`src/rtl/mp8_control_unit.sv`:
```
// Multicycle fetch/decode/execute sequencer for the 8-bit accumulator datapath.
// Owns PC and IR; every datapath strobe is decoded from the state and IR registers.
module mp8_control_unit #(
  parameter int PC_W = 4
) (
  input  logic            i_clk,
  input  logic            i_rst,
  input  logic            i_start,
  input  logic [7:0]      i_instr,
  input  logic            i_zero_flag,
  output logic [PC_W-1:0] o_pc,
  output logic [7:0]      o_ir,
  output logic            o_imem_rd,
  output logic [3:0]      o_mem_addr,
  output logic            o_mem_rd,
  output logic            o_mem_we,
  output logic [2:0]      o_alu_op,
  output logic            o_acc_we,
  output logic            o_illegal_op,
  output logic            o_halted,
  output logic [2:0]      o_state
);

  // state | meaning: IDLE wait start, FETCH ir<=instr, DECODE pc+1, EXEC act on opcode, WB acc load, HALT stop
  typedef enum logic [2:0] {
    S_IDLE   = 3'd0,
    S_FETCH  = 3'd1,
    S_DECODE = 3'd2,
    S_EXEC   = 3'd3,
    S_WB     = 3'd4,
    S_HALT   = 3'd5
  } state_t;

  state_t          r_state, w_state_nxt;
  logic [PC_W-1:0] r_pc, w_pc_nxt;
  logic [7:0]      r_ir, w_ir_nxt;
  logic [3:0]      w_opcode;
  logic [PC_W-1:0] w_target;
  logic [2:0]      w_alu_mem;

  assign w_opcode = r_ir[7:4];
  assign w_target = PC_W'(r_ir[3:0]);

  // ALU select for memory-operand instructions; shared by EXEC and WB so it holds across both
  always_comb begin
    w_alu_mem = 3'b000;
    case (w_opcode)
      4'h3:    w_alu_mem = 3'b001;
      4'h4:    w_alu_mem = 3'b010;
      4'h5:    w_alu_mem = 3'b011;
      4'h6:    w_alu_mem = 3'b100;
      default: w_alu_mem = 3'b000;
    endcase
  end

  always_ff @(posedge i_clk) begin
    if (i_rst) begin
      r_state <= S_IDLE;
      r_pc    <= '0;
      r_ir    <= '0;
    end else begin
      r_state <= w_state_nxt;
      r_pc    <= w_pc_nxt;
      r_ir    <= w_ir_nxt;
    end
  end

  always_comb begin
    w_state_nxt  = r_state;
    w_pc_nxt     = r_pc;
    w_ir_nxt     = r_ir;
    o_imem_rd    = 1'b0;
    o_mem_addr   = 4'h0;
    o_mem_rd     = 1'b0;
    o_mem_we     = 1'b0;
    o_alu_op     = 3'b000;
    o_acc_we     = 1'b0;
    o_illegal_op = 1'b0;
    o_halted     = 1'b0;
    case (r_state)
      S_IDLE: begin
        if (i_start) w_state_nxt = S_FETCH;
      end
      S_FETCH: begin
        o_imem_rd   = 1'b1;
        w_ir_nxt    = i_instr;
        w_state_nxt = S_DECODE;
      end
      S_DECODE: begin
        w_pc_nxt    = r_pc + PC_W'(1);
        w_state_nxt = S_EXEC;
      end
      S_EXEC: begin
        o_mem_addr  = r_ir[3:0];
        w_state_nxt = S_FETCH;
        case (w_opcode)
          4'h0: ;
          4'h1, 4'h3, 4'h4, 4'h5, 4'h6: begin
            o_mem_rd    = 1'b1;
            o_alu_op    = w_alu_mem;
            w_state_nxt = S_WB;
          end
          4'h2: o_mem_we = 1'b1;
          4'h7: begin
            o_alu_op = 3'b101;
            o_acc_we = 1'b1;
          end
          4'h8: w_pc_nxt = w_target;
          4'h9: begin
            if (i_zero_flag) w_pc_nxt = w_target;
          end
          4'hF: w_state_nxt = S_HALT;
          default: o_illegal_op = 1'b1;
        endcase
      end
      S_WB: begin
        o_mem_addr  = r_ir[3:0];
        o_mem_rd    = 1'b1;
        o_alu_op    = w_alu_mem;
        o_acc_we    = 1'b1;
        w_state_nxt = S_FETCH;
      end
      S_HALT: begin
        o_halted = 1'b1;
      end
      default: w_state_nxt = S_IDLE;
    endcase
  end

  assign o_pc    = r_pc;
  assign o_ir    = r_ir;
  assign o_state = r_state;

endmodule
```
`config.mk`:
```
export PLATFORM = ihp-sg13g2
export DESIGN_NAME = mp8_control_unit
export DESIGN_NICKNAME = d
export VERILOG_FILES = /design/src/rtl/mp8_control_unit.sv
export SDC_FILE = /design/constraint.sdc
export NUM_CORES = 1
export LEC_CHECK = 0
export BUFFER_PORTS_ARGS = -buffer_cell sg13g2_buf_2
export CORE_MARGIN = 30
export CORE_UTILIZATION = 45
export CTS_CLUSTER_DIAMETER = 80
export DETAILED_ROUTE_END_ITERATION = 10
export PLACE_DENSITY_LB_ADDON = 0.08
export SETUP_SLACK_MARGIN = 0.15
export SYNTH_ARGS = -nofsm -noshare
export SYNTH_HDL_FRONTEND = slang
export SYNTH_SLANG_ARGS = --single-unit
```
`constraint.sdc`:
```
create_clock -name i_clk -period 1.25 [get_ports i_clk]
set_input_delay 0.0625 -clock i_clk [delete_from_list [all_inputs] [get_ports i_clk]]
set_output_delay 0.0625 -clock i_clk [all_outputs]
set_load 0.02 [all_outputs]
```
* Word-level counts from Yosys, hierarchy flattened
Index checks and enable logic that the tools add are counted.
** Word-level totals
- Flip-flop bits (word level) :: 15
- Input bits :: 12
- Output and inout bits :: 28
- Logic and storage cells :: 51
** Operators by class
- $add $sub $neg :: 1
- Equal/unequal tests :: 18
- Multiplexer cells :: 20
- Bitwise logic cells :: 1
- Reductions and logical operators :: 8
** Operators with widths (number)
- 3-bit case mux with 2 select lines :: 3
- 3-bit case mux with 6 select lines :: 1
- 4-bit by 3-bit equality test with 1-bit output (second input constant) :: 4
- 4-bit case mux with 2 select lines :: 2
- 4-bit equality test (second input constant) :: 3
- 3-bit case mux with 4 select lines :: 1
- 11-bit OR reduction :: 1
- 4-bit by 2-bit equality test with 1-bit output (second input constant) :: 2
- 1-bit 2-to-1 mux :: 8
- 4-bit 2-to-1 mux :: 2
- 3-bit by 2-bit equality test with 1-bit output (second input constant) :: 2
- 3-bit equality test (second input constant) :: 2
- 5-bit OR reduction :: 1
- 4-bit by 1-bit adder with 4-bit output (second input constant) :: 1
- 4-bit by 1-bit equality test with 1-bit output (second input constant) :: 1
- 4-bit zero test :: 1
- 1-bit case mux with 2 select lines :: 2
- 3-bit by 1-bit equality test with 1-bit output (second input constant) :: 1
- 3-bit zero test :: 1
- 3-bit 2-to-1 mux :: 1
- 3-bit by 2-bit != test with 1-bit output (second input constant) :: 1
- 3-bit != test (second input constant) :: 1
- 3-bit AND reduction :: 1
- 2-bit != test (second input constant) :: 1
- 4 further kinds :: 4

* Logic depth before layout (Yosys ltp)
Gate-level depths: netlist of the first run.
- Word-level depth :: 4
- Depth in mapped cells :: 5
- Gate-level depth less buffers :: 5

* Least setup slack after synthesis of the first run
No wires, ideal clock.
- Path type :: reg-to-output
- Start :: register r_state[1], in the netlist o_state[1]
- End :: output o_alu_op[2]
- Arrival time :: 0.948 ns
- Required time :: 1.188 ns
- Setup slack :: 0.240 ns
- Cell stages (with the launch flop) :: 5
- Path buffers :: 0
- Path through :: dfrbpq_1 > nor2b_2 > mux2_2 > and2_1 > and4_1
** On the way
- Word-level cells in the longest chain between the ends :: 2
- Elaborated cells on any way between the ends :: 3
- Classes of those cells :: eq/ne: 2; mux: 1
** RTL lines
- from (decl) :: RTL line 34 : state_t r_state, w_state_nxt;
- from (signal assigned) :: RTL line 62 : r_state <= w_state_nxt;
- 3-bit equality test or 3-bit by 2-bit equality test with 1-bit output (tied branches) :: RTL line 80 : case (r_state)
- 3-bit case mux with 2 select lines * :: RTL line 80
- to (decl) :: RTL line 17 : output logic [2:0] o_alu_op,
Every way passes the cells marked *; elsewhere a longest branch is shown, timed or not.

* Final worst setup path of the first run
- Start :: register r_state[2], in the netlist o_state[2]
- End :: output o_alu_op[2]
Same word-level chain as after synthesis.

==> flow_metrics.env, run 1 <==
export IMPL_fin_crit_ns=1.11
export IMPL_die_h_um=123
export IMPL_synth_avg_cell_area_um2=14.2
export IMPL_path_class="reg2out"
export IMPL_cts_buffers=5
export IMPL_status="completed"
export IMPL_initial_core_util_pct=47.0
export IMPL_drc=0
export IMPL_synth_distinct_cells=30
export IMPL_metal3_usage_pct=6.58
export IMPL_rows=16
export IMPL_drt_vias_per_instance=5.33
export IMPL_vias=1050
export IMPL_drive_gt1_share_pct=33.0
export IMPL_post_drt_wl_per_cell_um=24.3
export IMPL_coreArea_mm2=0.00377
export IMPL_powerDensity_mw_per_mm2=514
export IMPL_antenna_found_initial=0
export IMPL_report_final_slew_viol_count=0
export IMPL_ys_seq_area_share_pct=41.5
export IMPL_crit_fanout=7
export IMPL_grt_max_degree=9
export IMPL_grt_pass1_vias=1041
export IMPL_tightest_slew_ns=0.175
export IMPL_dp_final_hpwl_um=3750
export IMPL_setup_viol=0
export IMPL_grt_first_pass_wirelength_um=7200
export IMPL_htree_levels=2
export IMPL_tapCellCount=0
export IMPL_pwr_share_comb_pct=23.7
export IMPL_min_path_type="in2reg"
export IMPL_grt_ovfl_total=0
export IMPL_drt_iter0_markers=49
export IMPL_grt_usage_pct=4.32
export IMPL_fin_skew_ns=0.00927
export IMPL_grt_busiest_layer="Metal2"
export IMPL_cp_end_kind="output pin"
export IMPL_maxSlewHeadroom_pct=93.0
export IMPL_cap_viol_max_count=0
export IMPL_fin_crit_sh_pct=88.6
export IMPL_root_buffer="buf_2"
export IMPL_pwr_share_seq_pct=60.0
export IMPL_drt_wl_total_um=4790
export IMPL_rsz0062_at_grt="true"
export IMPL_leakagePower_nw=95.0
export IMPL_timing_fmax_mhz=903
export IMPL_gp_congestion=0.511
export IMPL_final_cell_mix="46 x buf_2, 21 x nand2_1, 15 x tiehi, 13 x buf_1, 11 x nor2_1"
export IMPL_synth_cells=125
export IMPL_crit_required_ns=1.19
export IMPL_use_metal2_pct=11.3
export IMPL_swShare_pct=26.6
export IMPL_fin_tns_setup_ns=0
export IMPL_power_mw=1.25
export IMPL_yosys_warnings=1
export IMPL_chipWidth_um=123
export IMPL_cts_buffer_depth=2
export IMPL_diodes=0
export IMPL_p_switching_mw=0.333
export IMPL_cts_sinks=15
export IMPL_ys_seq_elements=15
export IMPL_finalHoldViolCount=0
export IMPL_antenna_left=0
export IMPL_clk_latency_ns=0.19
export IMPL_clk_pin_slew_ns=0.06
export IMPL_internal_power_mw=0.916
export IMPL_io_pins=40
export IMPL_area_growth_pct=37.1
export IMPL_drv_fanout=0
export IMPL_nets=210
export IMPL_crit_arrival_ns=1.04
export IMPL_grt_util_metal4_pct=0
export IMPL_final_common_cell="buf_2"
export IMPL_clockPowerShare_pct=16.3
export IMPL_cts_tree="done"
export IMPL_placement_io_buffers=39
export IMPL_syn_area_mm2=0.00177
export IMPL_vdd_drop_max_mv=10.7
export IMPL_cp_start_kind="register"
export IMPL_dieArea_mm2=0.0151
export IMPL_first_pass_iters=4
-- synth_stat cells --
| cell type | instances | area [um^2] |
|---|---|---|
| nand2_1 | 23 | 167 |
| dfrbpq_1 | 15 | 735 |
| nor2_1 | 12 | 87.1 |
| a21oi_1 | 10 | 90.7 |
| and2_1 | 8 | 72.6 |
| nand2b_1 | 7 | 63.5 |
| a21o_1 | 5 | 63.5 |
| nor2b_1 | 5 | 45.4 |
| a221oi_1 | 4 | 58.1 |
| inv_1 | 4 | 21.8 |
| and3_1 | 3 | 38.1 |
| buf_1 | 3 | 21.8 |
| nand4_1 | 3 | 32.7 |
| nor3_1 | 3 | 27.2 |
| a22oi_1 | 2 | 21.7 |
| and4_1 | 2 | 29.0 |
| nand3_1 | 2 | 18.1 |
| xnor2_1 | 2 | 29.0 |
| buf_2 | 1 | 9.07 |
| buf_8 | 1 | 23.6 |
| inv_2 | 1 | 7.26 |
| mux2_1 | 1 | 18.1 |
| mux2_2 | 1 | 20.0 |
| nand2_2 | 1 | 10.9 |
| nor2b_2 | 1 | 12.7 |
| nor4_1 | 1 | 10.9 |
| o21ai_1 | 1 | 9.07 |
| or2_1 | 1 | 9.07 |
| or3_1 | 1 | 12.7 |
| tiehi | 1 | 7.26 |
-- cell families after synthesis --
| kind of cell | count (synthesis) | share of synthesized area [%] |
|---|---|---|
| DFF | 15 | 41.5 |
| muxes | 2 | 2.15 |
| xor gates and xnor gates | 2 | 1.64 |
| other | 1 | 0.409 |
| buffers and inverters | 10 | 4.71 |
| AOI/OAI and AO/OA | 22 | 13.7 |
| and+or+nand+nor | 73 | 35.9 |
-- through the flow --
stage / hold WS (ns) / setup WS (ns) / area (um^2) / std cells / util, %
CTS: 0.00622 / 0.134 / 2320 / 190 / 61.4
global route: 0.0213 / 0.0724 / 2430 / 197 / 64.4
finish: 0.0380 / 0.143 / 2430 / 197 / 64.4
floorplan: 0.168 / 0.240 / 1870 / 139 / -
detailed placement: 0.220 / 0.141 / 2220 / 180 / 58.9
global placement: 0.228 / 0.204 / 2220 / 180 / 58.9
-- area by class of cell --
type / count / area (um^2)
clock buffer: 5 / 45.4
inverter: 5 / 30.8
clock inverter: 1 / 5.44
timing repair buffer: 57 / 521
tie: 15 / 109
multi-input combinational: 99 / 973
sequential: 15 / 746
fill: 208 / 1340
-- sequential cells by signal, summed over array words and instances (netlist names) --
| name | count |
|---|---|
| o_state | 3 |
| o_pc | 4 |
| o_ir | 8 |
-- final timing paths --
check / startpoint / endpoint / slack (ns) / cells past startpoint
worst max-delay path: o_state[2] / o_alu_op[2] / 0.14 / 5
worst min-delay path: i_instr[4] / o_ir[4] / 0.04 / 3
worst max register to register: o_state[1] / o_pc[0] / 0.24 / 7
worst min register to register: o_ir[0] / o_ir[0] / 0.34 / 2
-- metal layers --
metal / part of all wire (%) / wire length [um]
Metal2: 54 / 2590
Metal3: 43 / 2070
Metal4: 2.7 / 131
Metal5: 0 / 0
-- critical path, cell delays in order, from the launching register on --
cell,delay (ns)
dfrbpq_2,0.23
nor2b_2,0.12
mux2_2,0.11
and2_1,0.11
and4_1,0.16
buf_2,0.11
-- power by group through the flow --
stage	Sequential [mW]	Clock, mW	Combinational, mW
after detailed placement	0.756	0	0.253
final	0.749	0.203	0.296
after CTS	0.750	0.206	0.262
after global placement	0.754	0	0.247
after global routing	0.754	0.230	0.323
after floorplan	0.766	0	0.148
-- repair_timing --
item | CTS | global route
setup buffers | 4 | 6
endpoints found under the hold margin | 0 | 1
hold buffers | 0 | 1
resized for setup | 6 | 12
pin swaps | 0 | 1
setup endpoints to repair | 9 | 15
No activity file was read; power rests on OpenSTA's default activity.
==> run 2: changes to the inputs <==
Settings changed: CORE_AREA set to 30 30 93 96, CORE_MARGIN 30 to unset, CORE_UTILIZATION 45 to unset, DIE_AREA set to 0 0 123 126.
==> run 2 against run 1 <==
First-iteration DRC count rose by 55%; register-to-register slack got worse by 0.14 ns; via count rose by 4.2%; count of clock-buffer cells in the layout did not move; combinational power rose by 6%; setup slack got worse by 0.042 ns; critical path type is now reg2reg; highest routed layer unchanged.
==> flow_metrics.env, run 2 (same netlist as run 1, synthesis figures left out) <==
export IMPL_antenna_found_initial=0
export IMPL_cp_end_kind="register"
export IMPL_post_drt_wl_per_cell_um=23.7
export IMPL_setup_viol=0
export IMPL_crit_fanout=4
export IMPL_tightest_slew_ns=0.160
export IMPL_rows=17
export IMPL_htree_levels=2
export IMPL_wl_metal3_um=1890
export IMPL_antenna_left=0
export IMPL_stdcell_count=203
export IMPL_io_pins=40
export IMPL_gp_congestion=0.504
export IMPL_grt_usage_pct=4.21
export IMPL_drt_vias_per_instance=5.39
export IMPL_grt_ovfl_total=0
export IMPL_die_h_um=126
export IMPL_leakagePower_nw=106
export IMPL_first_pass_iters=4
export IMPL_crit_required_ns=1.34
export IMPL_rr_startpoint="o_state[1]"
export IMPL_maxSlewHeadroom_pct=93.6
export IMPL_vias=1094
export IMPL_vdd_drop_max_mv=4.78
export IMPL_dp_final_hpwl_um=3710
export IMPL_status="completed"
export IMPL_fin_skew_ns=0.0155
export IMPL_drive_gt1_share_pct=33.5
export IMPL_largest_register_ffs=8
export IMPL_drv_fanout=0
export IMPL_fin_tns_setup_ns=0
export IMPL_tapCellCount=0
export IMPL_grt_pass1_vias=1086
export IMPL_clk_pin_slew_ns=0.06
export IMPL_final_common_cell="buf_2"
export IMPL_finalHoldViolCount=0
export IMPL_drt_iter0_markers=76
export IMPL_min_path_type="in2reg"
export IMPL_coreArea_mm2=0.00401
export IMPL_area_growth_pct=41.6
export IMPL_timing_fmax_mhz=871
export IMPL_r2r_setup_slack_ns=0.10
export IMPL_chipWidth_um=123
export IMPL_rsz0062_at_grt="true"
export IMPL_dieArea_mm2=0.0155
export IMPL_cts_buffers=5
export IMPL_crit_path_start="o_state[1]"
export IMPL_drc=0
export IMPL_drt_wl_total_um=4820
export IMPL_root_buffer="buf_2"
export IMPL_worstRegToRegCells=9
export IMPL_grt_first_pass_wirelength_um=7150
export IMPL_fin_crit_ns=1.15
export IMPL_cp_start_kind="register"
export IMPL_initial_core_util_pct=44.2
export IMPL_cts_sinks=15
export IMPL_dp_cells=181
export IMPL_clk_latency_ns=0.20
export IMPL_cp_endpoint="o_pc[3]"
export IMPL_final_cell_mix="45 x buf_2, 22 x nand2_1, 18 x buf_1, 15 x tiehi"
export IMPL_grt_max_degree=9
export IMPL_wl_metal2_um=2830
export IMPL_fin_crit_sh_pct=91.9
export IMPL_cts_buffer_depth=2
export IMPL_cts_tree="done"
export IMPL_crit_arrival_ns=1.24
export IMPL_cap_viol_max_count=0
export IMPL_metal4_length_um=90
export IMPL_diodes=0
export IMPL_placement_io_buffers=39
export IMPL_report_final_slew_viol_count=0
export IMPL_powerDensity_mw_per_mm2=503
export IMPL_path_class="reg2reg"
export IMPL_nets=216
export IMPL_timing_rr_end="o_pc[3]"
-- run 2: what timing repair did --
action,in CTS,in global routing
setup buffers,13,3
hold buffers,0,0
hold endpoints to repair,0,0
gates resized for setup,9,14
pin swaps,2,3
setup endpoints to repair,10,12
-- run 2: report_power, final --
| part | total [mW] | internal, mW | switching [mW] |
|---|---|---|---|
| registers | 0.746 | 0.709 | 0.0362 |
| clock network | 0.200 | 0.0816 | 0.119 |
| logic | 0.315 | 0.137 | 0.178 |
| total | 1.26 | 0.928 | 0.333 |
-- run 2: how the worst min path moves through the flow --
stage                    start       to  slack, ns  depth (start not counted)
floorplan           i_instr[0]  o_ir[0]       0.17                          2
global placement    i_instr[5]  o_ir[5]       0.23                          3
CTS                 i_instr[4]  o_ir[4]       0.04                          3
global route        i_instr[7]  o_ir[7]       0.03                          3
finish              i_instr[4]  o_ir[4]       0.04                          3
detailed placement  i_instr[1]  o_ir[1]       0.24                          3
-- run 2: area by class of cell --
class                   count  area [um^2]
clock buffers               5         45.4
multi-input cells          99          969
repair buffers             63          602
tie cells                  15          109
inverters                   5         30.8
fillers                   227         1500
flip-flops and latches     15          748
clock inverters             1         5.44
-- run 2: through the flow --
step                setup slack, ns  hold WS, ns  instance area (um^2)  utilization [%]  total power [mW]
CTS                           0.116       0.0358                  2430             60.6              1.24
floorplan                     0.240        0.168                  1870                -             0.915
global route                 0.0421       0.0340                  2510             62.6              1.32
global placement              0.172        0.234                  2230             55.7              1.00
detailed placement            0.140        0.239                  2230             55.7              1.01
finish                        0.101       0.0414                  2510             62.6              1.26
-- run 2: critical path, stage by stage, from the launching register on --
cell,delay (ns)
dfrbpq_2,0.21
nor2b_2,0.14
buf_1,0.09
buf_1,0.06
buf_1,0.06
buf_1,0.06
buf_1,0.08
nand4_1,0.11
xnor2_1,0.12
a21o_1,0.12
-- run 2: metal layers --
| layer | GRT usage, % | part of all wire, % |
|---|---|---|
| Metal5 | 0 | 0 |
| Metal4 | 0 | 1.9 |
| Metal3 | 5.81 | 39 |
| Metal2 | 11.8 | 59 |
==> run 3: changes to the inputs <==
Clock period 1.25 ns to 1.1 ns, I/O delays scaled along.
==> run 3 against run 2 <==
Clock skew decreased by 0.0029 ns; utilization rose by 8.7 points; critical path depth fell by 4; global-route usage hardly changed; final cell count grew 2.0%; die area stayed put; setup slack lost 0.085 ns; via count up 2.9%; register-to-register slack lost 0.03 ns; critical path type is now reg2out.
==> flow_metrics.env, run 3 (same netlist as run 1, synthesis figures left out) <==
export IMPL_min_path_type="in2reg"
export IMPL_cp_start_kind="register"
export IMPL_area_growth_pct=61.2
export IMPL_nets=218
export IMPL_final_cell_mix="42 x buf_2, 17 x nand2_1, 15 x tiehi, 13 x buf_1, 11 x buf_8"
export IMPL_fin_skew_ns=0.0126
export IMPL_path_class="reg2out"
export IMPL_dp_final_hpwl_um=3780
export IMPL_crit_fanout=5
export IMPL_grt_usage_pct=4.26
export IMPL_cap_viol_max_count=0
export IMPL_ctsHoldBuffers=0
export IMPL_cts_tree="done"
export IMPL_gp_congestion=0.496
export IMPL_drt_vias_per_instance=5.44
export IMPL_final_common_cell="buf_2"
export IMPL_leakagePower_nw=97.9
export IMPL_crit_arrival_ns=1.03
export IMPL_clk_pin_slew_ns=0.06
export IMPL_rr_startpoint="o_state[0]"
export IMPL_crit_path_start="o_state[2]"
export IMPL_crit_required_ns=1.04
export IMPL_antenna_left=0
export IMPL_finalHoldViolCount=0
export IMPL_timing_rr_end="o_state[2]"
export IMPL_largest_register_ffs=8
export IMPL_place_area_mm2=0.00224
export IMPL_post_route_util_pct=71.3
export IMPL_diodes=0
export IMPL_drt_wl_total_um=5110
export IMPL_timing_fmax_mhz=923
export IMPL_cts_buffers=5
export IMPL_rsz0062_at_grt="true"
export IMPL_grt_ovfl_total=0
export IMPL_r2r_setup_slack_ns=0.07
export IMPL_placement_io_buffers=39
export IMPL_dieArea_mm2=0.0155
export IMPL_setup_viol=0
export IMPL_coreArea_mm2=0.00401
export IMPL_maxSlewHeadroom_pct=91.9
export IMPL_design_area_mm2=0.00286
export IMPL_antenna_found_initial=0
export IMPL_fin_crit_sh_pct=98.5
export IMPL_htree_levels=2
export IMPL_die_h_um=126
export IMPL_clk_latency_ns=0.18
export IMPL_grt_pass1_vias=1104
export IMPL_post_drt_wl_per_cell_um=24.7
export IMPL_rows=17
export IMPL_cts_sinks=15
export IMPL_grt_max_degree=9
export IMPL_drt_iter0_markers=96
export IMPL_report_final_slew_viol_count=0
export IMPL_initial_core_util_pct=44.2
export IMPL_tightest_slew_ns=0.202
export IMPL_drv_fanout=0
export IMPL_grt_first_pass_wirelength_um=7290
export IMPL_worstRegToRegCells=6
export IMPL_drive_gt1_share_pct=45.9
export IMPL_root_buffer="buf_2"
export IMPL_first_pass_iters=4
export IMPL_tapCellCount=0
export IMPL_vias=1126
export IMPL_drc=0
export IMPL_cp_endpoint="o_alu_op[2]"
export IMPL_vdd_drop_max_mv=4.94
export IMPL_io_pins=40
export IMPL_chipWidth_um=123
export IMPL_status="completed"
export IMPL_fin_crit_ns=1.08
export IMPL_powerDensity_mw_per_mm2=552
export IMPL_cp_end_kind="output pin"
export IMPL_cts_buffer_depth=2
-- run 3: cell count changes in the layout (fill, tap and decap cells not counted), moves of 5 or more --
cell     change
a21oi_1      -5
buf_8        +7
nand2_1      -5
a21oi_2      +5
buf_1        -5
nand2_2      +5
-- run 3: worst max-delay path: stages (launching register included) --
cell      delay, ns
dfrbpq_2       0.22
nor2b_2        0.14
mux2_2         0.13
and2_2         0.12
and4_1         0.15
buf_8          0.09
-- run 3: worst min-delay path by stage --
| stage | start | endpoint | slack [ns] | cells past startpoint |
|---|---|---|---|---|
| after floorplan | i_instr[0] | o_ir[0] | 0.16 | 2 |
| after global placement | i_rst | o_state[2] | 0.22 | 2 |
| after detailed placement | i_rst | o_state[1] | 0.22 | 2 |
| after CTS | i_rst | o_state[1] | 0.01 | 2 |
| after global routing | i_rst | o_state[2] | 0.009 | 2 |
| final | i_rst | o_state[2] | 0.03 | 2 |
-- run 3: power by group --
group / internal (mW) / switching (mW)
clock: 0.113 / 0.135
sequential: 0.806 / 0.0432
combinational: 0.248 / 0.232
total: 1.17 / 0.410
-- run 3: per-layer routing --
layer   routed length [um]  part of all wire [%]  track usage, %  vias to the layer above
Metal1                   -                     -               -                      584
Metal2                3100                    61            11.6                      511
Metal3                1880                    37            6.15                       31
Metal4                 132                   2.6               0                        0
Metal5                   0                     0               0                        -
-- run 3: cell type report --
type                       count  area (um^2)
tie                           15          109
multi-input combinational     99         1050
clock buffer                   7         59.9
inverter                       5         34.5
timing repair buffer          65          855
sequential                    15          748
clock inverter                 1         5.44
fill                         186         1150
-- run 3: metrics by stage --
stage	TNS [ns]	std cells	hold slack, ns	total power [mW]	setup slack (ns)
floorplan	0	139	0.161	1.04	0.155
global placement	0	182	0.219	1.14	0.120
detailed placement	0	182	0.221	1.15	0.0952
CTS	-0.00340	201	0.0143	1.47	-0.00340
global route	-0.146	207	0.00905	1.65	-0.0379
finish	0	207	0.0297	1.58	0.0168
-- run 3: what timing repair did --
action                                  4_1_cts  5_1_grt
setup buffers                                11        6
endpoints found under the setup margin       17       22
resized for setup                            28       36
pin swaps                                     2       21
